### config.mk
export PLATFORM = asap7
export DESIGN_NAME = mul_fu_flat
export DESIGN_NICKNAME = d
export VERILOG_FILES = /design/src/rtl/mul_fu_if.sv /design/src/rtl/mul_fu.sv /design/src/flat_wrapper.sv
export SDC_FILE = /design/constraint.sdc
export NUM_CORES = 1
export LEC_CHECK = 0
export ABC_AREA = 1
export BUFFER_PORTS_ARGS = -buffer_cell BUFx3_ASAP7_75t_R
export CAP_MARGIN = 10
export CELL_PAD_IN_SITES_DETAIL_PLACEMENT = 0
export CELL_PAD_IN_SITES_GLOBAL_PLACEMENT = 1
export CORE_MARGIN = 1
export CORE_UTILIZATION = 53
export CORNER = TC
export DETAILED_ROUTE_END_ITERATION = 7
export HOLD_SLACK_MARGIN = 10.0
export PLACE_DENSITY_LB_ADDON = 0.1
export SYNTH_ARGS = -nofsm -noshare
export SYNTH_HDL_FRONTEND = slang
export SYNTH_SLANG_ARGS = --single-unit
### constraint.sdc
# times in ps, capacitances in fF
create_clock -name clk -period 1800 [get_ports clk]
set_input_delay 360 -clock clk [delete_from_list [all_inputs] [get_ports clk]]
set_output_delay 360 -clock clk [all_outputs]
set_load 2 [all_outputs]
### src/rtl/mul_fu_if.sv
// Issue-side and CDB-side handshake bundle for the multiply unit.
// master = issue/arbiter side, slave = functional unit.
interface mul_fu_if #(
  parameter int TAG_W = 4
);
  logic             in_valid;
  logic             in_ready;
  logic [TAG_W-1:0] in_tag;
  logic [15:0]      in_a;
  logic [15:0]      in_b;
  logic             flush;
  logic             cdb_req;
  logic             cdb_grant;
  logic [TAG_W-1:0] cdb_tag;
  logic [31:0]      cdb_data;
  logic [2:0]       occ;

  modport master (
    output in_valid, in_tag, in_a, in_b,
    output flush, cdb_grant,
    input  in_ready, cdb_req, cdb_tag,
    input  cdb_data, occ
  );

  modport slave (
    input  in_valid, in_tag, in_a, in_b,
    input  flush, cdb_grant,
    output in_ready, cdb_req, cdb_tag,
    output cdb_data, occ
  );
endinterface

### src/rtl/mul_fu.sv
// Pipelined 16x16 unsigned multiply unit: S1 operand regs, Wallace
// tree into S2, then a 2-entry result queue arbitrating for the CDB.
module mul_fu #(
  parameter int TAG_W = 4,
  parameter int DEPTH = 4
) (
  input logic     clk,
  input logic     rst,
  mul_fu_if.slave bus
);

  logic             s1_v_q, s1_v_d;
  logic [TAG_W-1:0] s1_tag_q, s1_tag_d;
  logic [15:0]      s1_a_q, s1_a_d;
  logic [15:0]      s1_b_q, s1_b_d;

  logic             s2_v_q, s2_v_d;
  logic [TAG_W-1:0] s2_tag_q, s2_tag_d;
  logic [31:0]      s2_p_q, s2_p_d;

  logic [1:0]       q_cnt_q, q_cnt_d;
  logic [TAG_W-1:0] q_tag_q [2];
  logic [TAG_W-1:0] q_tag_d [2];
  logic [31:0]      q_dat_q [2];
  logic [31:0]      q_dat_d [2];

  logic [2:0]       occ_q, occ_d;

  logic             acc, pop, s2_adv, s1_adv;
  logic [1:0]       q_base;
  logic [31:0]      prod;

  logic [31:0]      row [16];
  logic [31:0]      nxt [16];
  logic [3:0]       m;
  int               n;

  assign bus.in_ready = occ_q < 3'(DEPTH);
  assign bus.cdb_req  = q_cnt_q != 2'd0;
  assign bus.cdb_tag  = q_tag_q[0];
  assign bus.cdb_data = q_dat_q[0];
  assign bus.occ      = occ_q;

  assign acc    = bus.in_valid && bus.in_ready;
  assign pop    = bus.cdb_req && bus.cdb_grant;
  assign s2_adv = s2_v_q && (q_cnt_q != 2'd2 || pop);
  assign s1_adv = s1_v_q && (!s2_v_q || s2_adv);

  // Carry-save 3:2 reduction of the partial products down to two rows.
  always_comb begin
    for (int i = 0; i < 16; i++)
      row[i] = s1_b_q[i] ? (32'(s1_a_q) << i) : 32'd0;
    n = 16;
    for (int l = 0; l < 6; l++) begin
      for (int i = 0; i < 16; i++)
        nxt[i] = '0;
      m = '0;
      for (int j = 0; j < 5; j++) begin
        if (3*j+2 < n) begin
          nxt[m] = row[3*j] ^ row[3*j+1] ^ row[3*j+2];
          nxt[m+4'd1] = ((row[3*j] & row[3*j+1]) |
                         (row[3*j] & row[3*j+2]) |
                         (row[3*j+1] & row[3*j+2])) << 1;
          m = m + 4'd2;
        end
      end
      for (int i = 0; i < 16; i++) begin
        if (i >= 3*(n/3) && i < n) begin
          nxt[m] = row[i];
          m = m + 4'd1;
        end
      end
      row = nxt;
      n = int'(m);
    end
    prod = row[0] + row[1];
  end

  always_comb begin
    s1_v_d   = s1_v_q;
    s1_tag_d = s1_tag_q;
    s1_a_d   = s1_a_q;
    s1_b_d   = s1_b_q;
    if (acc) begin
      s1_v_d   = 1'b1;
      s1_tag_d = bus.in_tag;
      s1_a_d   = bus.in_a;
      s1_b_d   = bus.in_b;
    end else if (s1_adv) begin
      s1_v_d = 1'b0;
    end

    s2_v_d   = s2_v_q;
    s2_tag_d = s2_tag_q;
    s2_p_d   = s2_p_q;
    if (s1_adv) begin
      s2_v_d   = 1'b1;
      s2_tag_d = s1_tag_q;
      s2_p_d   = prod;
    end else if (s2_adv) begin
      s2_v_d = 1'b0;
    end

    q_tag_d = q_tag_q;
    q_dat_d = q_dat_q;
    q_base  = q_cnt_q - {1'b0, pop};
    if (pop) begin
      q_tag_d[0] = q_tag_q[1];
      q_dat_d[0] = q_dat_q[1];
    end
    // A push always lands in slot 0 or 1 after any pop has shifted.
    if (s2_adv) begin
      q_tag_d[q_base[0]] = s2_tag_q;
      q_dat_d[q_base[0]] = s2_p_q;
    end
    q_cnt_d = q_base + {1'b0, s2_adv};

    occ_d = occ_q;
    if (acc && !pop)
      occ_d = occ_q + 3'd1;
    else if (!acc && pop)
      occ_d = occ_q - 3'd1;

    if (bus.flush) begin
      s1_v_d  = 1'b0;
      s2_v_d  = 1'b0;
      q_cnt_d = 2'd0;
      occ_d   = 3'd0;
    end
  end

  always_ff @(posedge clk) begin
    if (rst) begin
      s1_v_q     <= 1'b0;
      s1_tag_q   <= '0;
      s1_a_q     <= '0;
      s1_b_q     <= '0;
      s2_v_q     <= 1'b0;
      s2_tag_q   <= '0;
      s2_p_q     <= '0;
      q_cnt_q    <= 2'd0;
      q_tag_q[0] <= '0;
      q_tag_q[1] <= '0;
      q_dat_q[0] <= '0;
      q_dat_q[1] <= '0;
      occ_q      <= 3'd0;
    end else begin
      s1_v_q   <= s1_v_d;
      s1_tag_q <= s1_tag_d;
      s1_a_q   <= s1_a_d;
      s1_b_q   <= s1_b_d;
      s2_v_q   <= s2_v_d;
      s2_tag_q <= s2_tag_d;
      s2_p_q   <= s2_p_d;
      q_cnt_q  <= q_cnt_d;
      q_tag_q  <= q_tag_d;
      q_dat_q  <= q_dat_d;
      occ_q    <= occ_d;
    end
  end

endmodule

### src/flat_wrapper.sv
// flat-port wrapper written by rule: the top's interface ports become plain ports
module mul_fu_flat 
#(
  parameter int TAG_W = 4,
  parameter int DEPTH = 4
)
  (clk, rst, bus_in_valid, bus_in_tag, bus_in_a, bus_in_b, bus_flush, bus_cdb_grant, bus_in_ready, bus_cdb_req, bus_cdb_tag, bus_cdb_data, bus_occ);
  mul_fu_if #(.TAG_W(TAG_W)) bus_i ();
  input logic clk;
  input logic rst;
  input wire logic [$bits(bus_i.in_valid)-1:0] bus_in_valid;
  input wire logic [$bits(bus_i.in_tag)-1:0] bus_in_tag;
  input wire logic [$bits(bus_i.in_a)-1:0] bus_in_a;
  input wire logic [$bits(bus_i.in_b)-1:0] bus_in_b;
  input wire logic [$bits(bus_i.flush)-1:0] bus_flush;
  input wire logic [$bits(bus_i.cdb_grant)-1:0] bus_cdb_grant;
  output wire logic [$bits(bus_i.in_ready)-1:0] bus_in_ready;
  output wire logic [$bits(bus_i.cdb_req)-1:0] bus_cdb_req;
  output wire logic [$bits(bus_i.cdb_tag)-1:0] bus_cdb_tag;
  output wire logic [$bits(bus_i.cdb_data)-1:0] bus_cdb_data;
  output wire logic [$bits(bus_i.occ)-1:0] bus_occ;
  assign bus_i.in_valid = bus_in_valid;
  assign bus_i.in_tag = bus_in_tag;
  assign bus_i.in_a = bus_in_a;
  assign bus_i.in_b = bus_in_b;
  assign bus_i.flush = bus_flush;
  assign bus_i.cdb_grant = bus_cdb_grant;
  assign bus_in_ready = bus_i.in_ready;
  assign bus_cdb_req = bus_i.cdb_req;
  assign bus_cdb_tag = bus_i.cdb_tag;
  assign bus_cdb_data = bus_i.cdb_data;
  assign bus_occ = bus_i.occ;
  mul_fu #(.TAG_W(TAG_W), .DEPTH(DEPTH)) u_core (.clk(clk), .rst(rst), .bus(bus_i));
endmodule
### asap7_excerpts/config.mk
# Some lines of asap7/config.mk
# The design's config.mk overrides what is set with ?=.
export DONT_USE_CELLS          = *x1p*_ASAP7* *xp*_ASAP7*
export DONT_USE_CELLS          += SDF* ICG*
export PLACE_DENSITY ?= 0.60
export MIN_ROUTING_LAYER       ?= M2
export MIN_CLK_ROUTING_LAYER   ?= M4
export MAX_ROUTING_LAYER       ?= M7
### asap7_excerpts/tech.lef
# Some lines of asap7/lef/asap7_tech_1x_201209.lef
LAYER M1
  TYPE ROUTING ;
  DIRECTION VERTICAL ;
  PITCH 0.036 ;
  WIDTH 0.018 ;
END M1
LAYER M2
  TYPE ROUTING ;
  DIRECTION HORIZONTAL ;
  WIDTH 0.018 ;
  PITCH 0.045 0.036 ;
END M2
LAYER M3
  TYPE ROUTING ;
  DIRECTION VERTICAL ;
  PITCH 0.036 ;
  WIDTH 0.018 ;
END M3
LAYER M4
  TYPE ROUTING ;
  DIRECTION HORIZONTAL ;
  PITCH 0.048 ;
  WIDTH 0.024 ;
END M4
LAYER M5
  TYPE ROUTING ;
  DIRECTION VERTICAL ;
  PITCH 0.048 ;
  WIDTH 0.024 ;
END M5
LAYER M6
  TYPE ROUTING ;
  DIRECTION HORIZONTAL ;
  PITCH 0.064 ;
  WIDTH 0.032 ;
END M6
LAYER M7
  TYPE ROUTING ;
  DIRECTION VERTICAL ;
  PITCH 0.064 ;
  WIDTH 0.032 ;
  TYPE ROUTING ;
  DIRECTION VERTICAL ;
END M7
# Some lines of asap7/lef/asap7sc7p5t_28_R_1x_220121a.lef
SITE asap7sc7p5t
  CLASS CORE ;
  SIZE 0.054 BY 0.270 ;
END asap7sc7p5t
### asap7_excerpts/setRC.tcl
# Some lines of asap7/setRC.tcl
# kohm/um and fF/um, for estimates until the routed wires are extracted.
set_layer_rc -layer M2 -resistance 4.62311E-02 -capacitance 1.84542E-01
set_layer_rc -layer M3 -resistance 3.63251E-02 -capacitance 1.53955E-01
set_layer_rc -layer M4 -resistance 2.03083E-02 -capacitance 1.89434E-01
set_layer_rc -layer M5 -resistance 1.93005E-02 -capacitance 1.71593E-01
set_layer_rc -layer M6 -resistance 1.18619E-02 -capacitance 1.76146E-01
set_layer_rc -layer M7 -resistance 1.25311E-02 -capacitance 1.47030E-01
set_wire_rc -signal -resistance 3.23151E-02 -capacitance 1.73323E-01
set_wire_rc -clock -resistance 5.13971E-02 -capacitance 1.44549E-01
### asap7_excerpts/cells.lib
/* Excerpt of the cell library that the flow read, with its values unchanged. Cells: for some kinds
   of gate, the type with the most total area after synthesis. Some cells of the worst setup path
   after layout are included. Delay tables are given for some arcs of that path. Where several
   tables fit an arc's edges, the slowest sets its delay; tables that set no delay on this path are
   left out. Units and nominal conditions, the same in each file, are given once. Everything else is
   left out. */
/* asap7/lib/NLDM/asap7sc7p5t_SEQ_RVT_TT_nldm_220123.lib */
library (asap7sc7p5t_SEQ_RVT_TT_nldm_220123) {
  delay_model : table_lookup;
  capacitive_load_unit (1,ff);
  leakage_power_unit : "1pW";
  time_unit : "1ps";
  voltage_unit : "1V";
  nom_temperature : 25;
  nom_voltage : 0.7;
  operating_conditions (PVT_0P7V_25C) {
    process : 1;
    temperature : 25;
    voltage : 0.7;
  }
  cell (DFFHQNx1_ASAP7_75t_R) {
    area : 0.2916;
    leakage_power () {
      value : 229.737;
    }
    pin (QN) {
      direction : output;
      function : "IQN";
    }
    pin (CLK) {
      direction : input;
      capacitance : 0.474736;
    }
    pin (D) {
      direction : input;
      capacitance : 0.558822;
    }
    ff (IQN,IQNN) {
      clocked_on : "CLK";
      next_state : "!D";
    }
  }
}
/* asap7/lib/NLDM/asap7sc7p5t_SIMPLE_RVT_TT_nldm_211120.lib.gz */
library (asap7sc7p5t_SIMPLE_RVT_TT_nldm_211120) {
  lu_table_template (delay_template_7x7_x1) {
    variable_1 : input_net_transition;
    variable_2 : total_output_net_capacitance;
  }
  cell (FAx1_ASAP7_75t_R) {
    area : 0.20412;
    leakage_power () {
      value : 212.189;
    }
    pin (CON) {
      direction : output;
      function : "(!A * !B) + (!A * !CI) + (!B * !CI)";
    }
    pin (SN) {
      direction : output;
      function : "(A * B * !CI) + (A * !B * CI) + (!A * B * CI) + (!A * !B * !CI)";
    }
    pin (A) {
      direction : input;
      capacitance : 1.82696;
    }
    pin (B) {
      direction : input;
      capacitance : 1.99671;
    }
    pin (CI) {
      direction : input;
      capacitance : 1.49446;
    }
  }
  cell (NAND2x1_ASAP7_75t_R) {
    area : 0.08748;
    pin (Y) {
      direction : output;
      function : "(!A) + (!B)";
      timing () {
        related_pin : "A";
        timing_sense : negative_unate;
        timing_type : combinational;
        cell_rise (delay_template_7x7_x1) {
          index_1 ("5, 10, 20, 40, 80, 160, 320");
          index_2 ("0.72, 1.44, 2.88, 5.76, 11.52, 23.04, 46.08");
          values ( \
            "10.3771, 13.3413, 19.1228, 30.5845, 53.379, 98.8811, 189.833", \
            "12.0925, 15.154, 20.9162, 32.3863, 55.2153, 100.62, 191.583", \
            "15.7507, 18.7545, 24.5881, 36.0576, 58.8838, 104.254, 195.214", \
            "21.3315, 25.3203, 32.1452, 43.7216, 66.2966, 111.945, 202.613", \
            "29.1912, 34.8475, 43.9521, 58.3469, 81.6269, 126.7, 217.199", \
            "40.4332, 48.1528, 60.5689, 80.4883, 110.823, 157.212, 247.532", \
            "57.4361, 67.6185, 84.5849, 111.54, 153.242, 214.379, 309.309" \
          );
        }
      }
    }
    pin (A) {
      direction : input;
      capacitance : 0.990183;
    }
    pin (B) {
      direction : input;
      capacitance : 0.990331;
    }
  }
  cell (NOR2x1_ASAP7_75t_R) {
    area : 0.08748;
    leakage_power () {
      value : 82.0628;
    }
    pin (Y) {
      direction : output;
      function : "(!A * !B)";
    }
    pin (A) {
      direction : input;
      capacitance : 1.00136;
    }
    pin (B) {
      direction : input;
      capacitance : 1.01718;
    }
  }
  cell (XNOR2x2_ASAP7_75t_R) {
    area : 0.16038;
    pin (Y) {
      direction : output;
      function : "(A * B) + (!A * !B)";
      timing () {
        related_pin : "A";
        timing_sense : negative_unate;
        timing_type : combinational;
        when : "!B";
        cell_fall (delay_template_7x7_x1) {
          index_1 ("5, 10, 20, 40, 80, 160, 320");
          index_2 ("1.44, 2.88, 5.76, 11.52, 23.04, 46.08, 92.16");
          values ( \
            "33.7579, 37.3899, 43.3129, 53.5728, 72.7378, 110.312, 185.249", \
            "35.4331, 39.0641, 44.9863, 55.2455, 74.4097, 111.992, 186.924", \
            "38.5392, 42.1549, 48.0828, 58.3498, 77.499, 115.112, 190.009", \
            "43.2003, 46.8208, 52.7563, 63.0091, 82.1655, 119.729, 194.633", \
            "49.7252, 53.332, 59.2533, 69.5114, 88.6644, 126.248, 201.152", \
            "58.8622, 62.4794, 68.371, 78.6378, 97.7908, 135.354, 210.265", \
            "71.2935, 74.9309, 80.8722, 91.1712, 110.349, 147.915, 223.079" \
          );
        }
      }
    }
    pin (A) {
      direction : input;
      capacitance : 0.972655;
    }
    pin (B) {
      direction : input;
      capacitance : 0.940348;
    }
  }
}
Cells and area after synthesis, for the excerpt's cell types
Cells by type: DFFHQNx1 (count 151, area of all instances 44.032 um^2); FAx1 (count 184, area of all instances 37.558 um^2); NOR2x1 (count 198, area of all instances 17.321 um^2); NAND2x1 (count 160, area of all instances 13.997 um^2); XNOR2x2 (count 22, area of all instances 3.528 um^2); types not in the excerpt (26) (count 1083, area of all instances 95.018 um^2); total (count 1798, area of all instances 211.454 um^2).

Worst setup path after layout, arc by arc
Extracted parasitics: loads include the wires, and delays are computed at the effective capacitance, not at the whole load.

Path type: register -> register. Launch clock arrival: 87.9 ps.

Arcs: DFFHQNx1 (pins CLK -> QN, transitions rise -> rise, wire delay to the input 0.0 ps, input slew 17.5 ps, load capacitance 10.26 fF, cell delay 94.7 ps); INVx1 (pins A -> Y, transitions rise -> fall, wire delay to the input 1.5 ps, input slew 103.5 ps, load capacitance 9.64 fF, cell delay 67.1 ps); NAND2x1 (pins A -> Y, transitions fall -> rise, wire delay to the input 0.8 ps, input slew 89.4 ps, load capacitance 2.17 fF, cell delay 41.1 ps); FAx1 (pins B -> SN, transitions rise -> fall, wire delay to the input 0.2 ps, input slew 43.7 ps, load capacitance 2.04 fF, cell delay 73.2 ps); FAx1 (pins B -> SN, transitions fall -> fall, wire delay to the input 0.1 ps, input slew 64.4 ps, load capacitance 2.52 fF, cell delay 88.6 ps); FAx1 (pins A -> SN, transitions fall -> fall, wire delay to the input 0.3 ps, input slew 78.2 ps, load capacitance 1.81 fF, cell delay 76.8 ps); FAx1 (pins CI -> SN, transitions fall -> fall, wire delay to the input 0.2 ps, input slew 59.5 ps, load capacitance 2.32 fF, cell delay 83.2 ps); FAx1 (pins B -> SN, transitions fall -> fall, wire delay to the input 0.2 ps, input slew 73.4 ps, load capacitance 1.93 fF, cell delay 80.6 ps); FAx1 (pins A -> SN, transitions fall -> rise, wire delay to the input 0.1 ps, input slew 62.2 ps, load capacitance 2.07 fF, cell delay 71.6 ps); XNOR2x2 (pins A -> Y, transitions rise -> fall, wire delay to the input 0.1 ps, input slew 74.8 ps, load capacitance 2.89 fF, cell delay 52.4 ps); INVx1 (pins A -> Y, transitions fall -> rise, wire delay to the input 0.2 ps, input slew 18.0 ps, load capacitance 1.04 fF, cell delay 12.6 ps); NOR2x1 (pins A -> Y, transitions rise -> fall, wire delay to the input 0.1 ps, input slew 14.3 ps, load capacitance 1.67 fF, cell delay 15.2 ps); AOI21x1 (pins A2 -> Y, transitions fall -> rise, wire delay to the input 0.1 ps, input slew 17.5 ps, load capacitance 3.64 fF, cell delay 25.0 ps); NOR2x1 (pins B -> Y, transitions rise -> fall, wire delay to the input 0.3 ps, input slew 39.1 ps, load capacitance 2.61 fF, cell delay 24.6 ps); OR3x1 (pins A -> Y, transitions fall -> fall, wire delay to the input 0.2 ps, input slew 27.1 ps, load capacitance 1.14 fF, cell delay 33.7 ps); NOR2x1 (pins A -> Y, transitions fall -> rise, wire delay to the input 0.1 ps, input slew 15.4 ps, load capacitance 1.10 fF, cell delay 13.9 ps); NOR2x1 (pins B -> Y, transitions rise -> fall, wire delay to the input 0.1 ps, input slew 20.8 ps, load capacitance 3.30 fF, cell delay 21.3 ps); XOR2x2 (pins A -> Y, transitions fall -> rise, wire delay to the input 0.2 ps, input slew 30.4 ps, load capacitance 0.61 fF, cell delay 37.6 ps); OA21x2 (pins A1 -> Y, transitions rise -> rise, wire delay to the input 0.0 ps, input slew 9.3 ps, load capacitance 0.61 fF, cell delay 20.2 ps).

Data arrival time: 1026.1 ps. Required time: 1873.8 ps. Path slack: 847.7 ps.

==> run metrics <==
status completed; Ports 82; post-synthesis sequential area ratio 0.208; RSZ-0062 raised after global routing false; fin nets 1996; Initial DRT Pass Iterations 4; Gates resized, CTS repair 0; Post-CTS Setup Inserts 0; Setup Slack @ Placement 845 ps; Post-Route WL 4590 um; most common cell in the netlist INVx1; Die ar. 483 um^2; # Max-Cap Violations 0; Root Buffer BUFx4; worst vdd ir 0.659 mV; CP Capture Type flop; Main synth FF type DFFHQNx1; FF+latch area between 40 and 50 um^2; worst reg-to-reg path cell count 18; Synth Register Bits 151; Setup crit end u_core.s2_p_q[20]; Final WS setup 848 ps; Least-Margin Pin Slew 307 ps; Max Freq ~1.1 GHz; Detailed Place HPWL between 3000 and 4000 um; vias in the first global route about 13000; Final Cycle Share 0.529; M2 Use GR 0.286; Rel. slew slack 0.0398; DR vias 14167; Crit path required time 1874 ps; Clock Skew 6.66 ps; Pwr Density 1800 nW/um^2; Avg Inst Size Synth 0.118 um^2; Pleak between 150 and 200 nW; hold_buf cts 0; Starting Density 0.538; global route total overflow 0; Setup Viol. Count Final 0; share of cells above drive strength 1 0.275; Worst-Skew Late Latency 90 ps; CTS Buffer Depth 2; largest family of logic cells by synthesized area simple AND/OR/NAND/NOR gates; largest net degree at the start of global routing between 70 and 80; Simple-Gate Fraction of Synth Area 0.214; Critical Path AT approximately 1000 ps; adder-cell area share of the yosys netlist 0.178; Async SR Flop Fraction 0; HP Class flop to flop; CP max FO 9; Area growth syn-to-layout 3.93%; Synth area leaders DFFHQNx1 21%, FAx1 18%, NOR2x1 8.2%; final slew viol count 0; drc violations 0; routability cong. about 0.63; final hold viol count 0; Core ar. 393 um^2; gr usage total 0.119; global-route wire length before repair between 7000 and 8000 um; TritonCTS clock tree built; Min-Delay Path Depth 1; Multi-input gate area approximately 140 um^2; FILL cells 2232; DRT antenna net count 0; Ys Warns 1; Critical R2R Capture u_core.s2_p_q[20]; port bufs 81; Reg2Reg Setup Slack between 800 and 900 ps; Die W 22.0 um; DR iter-0 viols 354; Mapped Cells 1798; Die H 22.0 um; Compound-Gate Fraction of Synth Area 0.208; Rows between 70 and 80; Worst-path clk slew 17 ps; routed len/inst 2.38 um; post-synthesis xor/xnor area fraction 0.0736; library cells used by synthesis 31; cell taking the most area after synthesis DFFHQNx1; CP Launch Point u_core.s1_a_q[9]; Synth top area share 0.208; Post-Syn Nets 2023; Clock Sinks 151; Tot Pwr between 0.0003 and 0.0004 W; final std cells w/o fill 1930; final worst path period need 952 ps; Antenna Cells 0; M4 GRT Util 0.0270; GR Layer Usage M3 0.243; CTS Buf Count 17; top cells by count, synth 331 x INVx1, 198 x NOR2x1, 184 x FAx1, 160 x NAND2x1, 151 x DFFHQNx1; TNS Setup 0 ps; dpl cells 1898; Synth Cell Area 211 um^2; reg-to-reg startpoint u_core.s1_a_q[9]; Critical Path Source Type flop; most used routing layer M2; deepest level of the CTS H-tree 4; Via-to-Cell Ratio 7.34; Crit Path Class flop to flop
==> worst min-delay path by stage <==
stage,slack [ps],to,start
after global routing,54,u_core.bus.cdb_data[22],u_core.s2_p_q[22]
after floorplan,56,u_core.bus.cdb_data[0],u_core.s2_p_q[0]
after global placement,58,u_core.bus.cdb_data[9],u_core.s2_p_q[9]
after CTS,52,u_core.bus.cdb_data[20],u_core.s2_p_q[20]
after detailed placement,58,u_core.bus.cdb_data[17],u_core.s2_p_q[17]
final,52,u_core.bus.cdb_data[0],u_core.s2_p_q[0]
==> worst max-delay path, stage by stage (launching register included) <==
cell and delay (ps):
DFFHQNx1 95, INVx1 67, NAND2x1 41, FAx1 73, FAx1 89, FAx1 77
FAx1 83, FAx1 81, FAx1 72, XNOR2x2 52, INVx1 13, NOR2x1 15
AOI21x1 25, NOR2x1 25, OR3x1 34, NOR2x1 14, NOR2x1 21, XOR2x2 38
OA21x2 20
==> metrics by stage <==
| stage | area (um^2) | hold WS (ps) | utilization |
|---|---|---|---|
| after floorplan | 211 | 56.4 | - |
| after global placement | 213 | 57.7 | 0.543 |
| after detailed placement | 213 | 57.7 | 0.543 |
| after CTS | 220 | 52.3 | 0.560 |
| after global routing | 220 | 54.0 | 0.560 |
| final | 220 | 52.1 | 0.560 |
==> flip-flops by register name, summed over array words and instances, names as in the netlist, 2 cells and up <==
register	flops
u_core.bus.cdb_data	32
u_core.bus.cdb_tag	4
u_core.bus.occ	3
u_core.q_cnt_q	2
u_core.q_dat_q	32
u_core.q_tag_q	4
u_core.s1_a_q	16
u_core.s1_b_q	16
u_core.s1_tag_q	4
u_core.s2_p_q	32
u_core.s2_tag_q	4
==> layout by cell type, fill, tap and decap left out, types with 2 or more instances in the layout <==
master	Yosys	layout
INVx1	331	330
NOR2x2	3	3
AO221x1	3	3
INVx2	3	4
OA21x2	106	106
AOI21x1	50	50
OR2x2	7	7
NOR2x1	198	198
AND2x2	63	63
AO21x1	68	68
BUFx2	130	2
XNOR2x2	22	22
OR3x1	49	49
NAND2x2	3	3
NAND2x1	160	160
FAx1	184	184
BUFx4f	2	3
NAND3x1	4	4
AND3x1	17	17
OAI21x1	32	32
OA211x2	83	83
XOR2x2	75	75
INVx3	1	2
BUFx24	0	3
BUFx10	0	19
AO22x1	6	6
DFFHQNx1	151	151
BUFx3	0	89
AOI211x1	38	38
NOR3x1	3	3
==> area by class of cell <==
| type | instances | area share |
|---|---|---|
| Timing Repair Buffer | 89 | 0.0354 |
| Multi-Input combinational cell | 1177 | 0.649 |
| Clock inverter | 4 | 0.00279 |
| Tap cell | 146 | 0.0194 |
| Sequential cell | 151 | 0.200 |
| Clock buffer | 28 | 0.0263 |
| Inverter | 335 | 0.0671 |
==> report_power, final <==
part	internal (W)	total, W	switching (W)
registers	0.000105	0.000116	0.0000113
clock network	0.0000678	0.000110	0.0000420
logic	0.0000761	0.000170	0.0000938
==> routing by layer <==
layer | part of all wire | wire (um)
M7 | 0 | 0
M6 | 0 | 0
M5 | 0.012 | 54
M4 | 0.096 | 439
M3 | 0.50 | 2290
M2 | 0.39 | 1800
==> cell families after synthesis <==
logic type      count (synthesis)
compound gates                387
xor+xnor                       97
fa+ha+maj                     185
buf+inv                       470
flops                         151
simple gates                  508
Power figures use the tool's default switching activity.
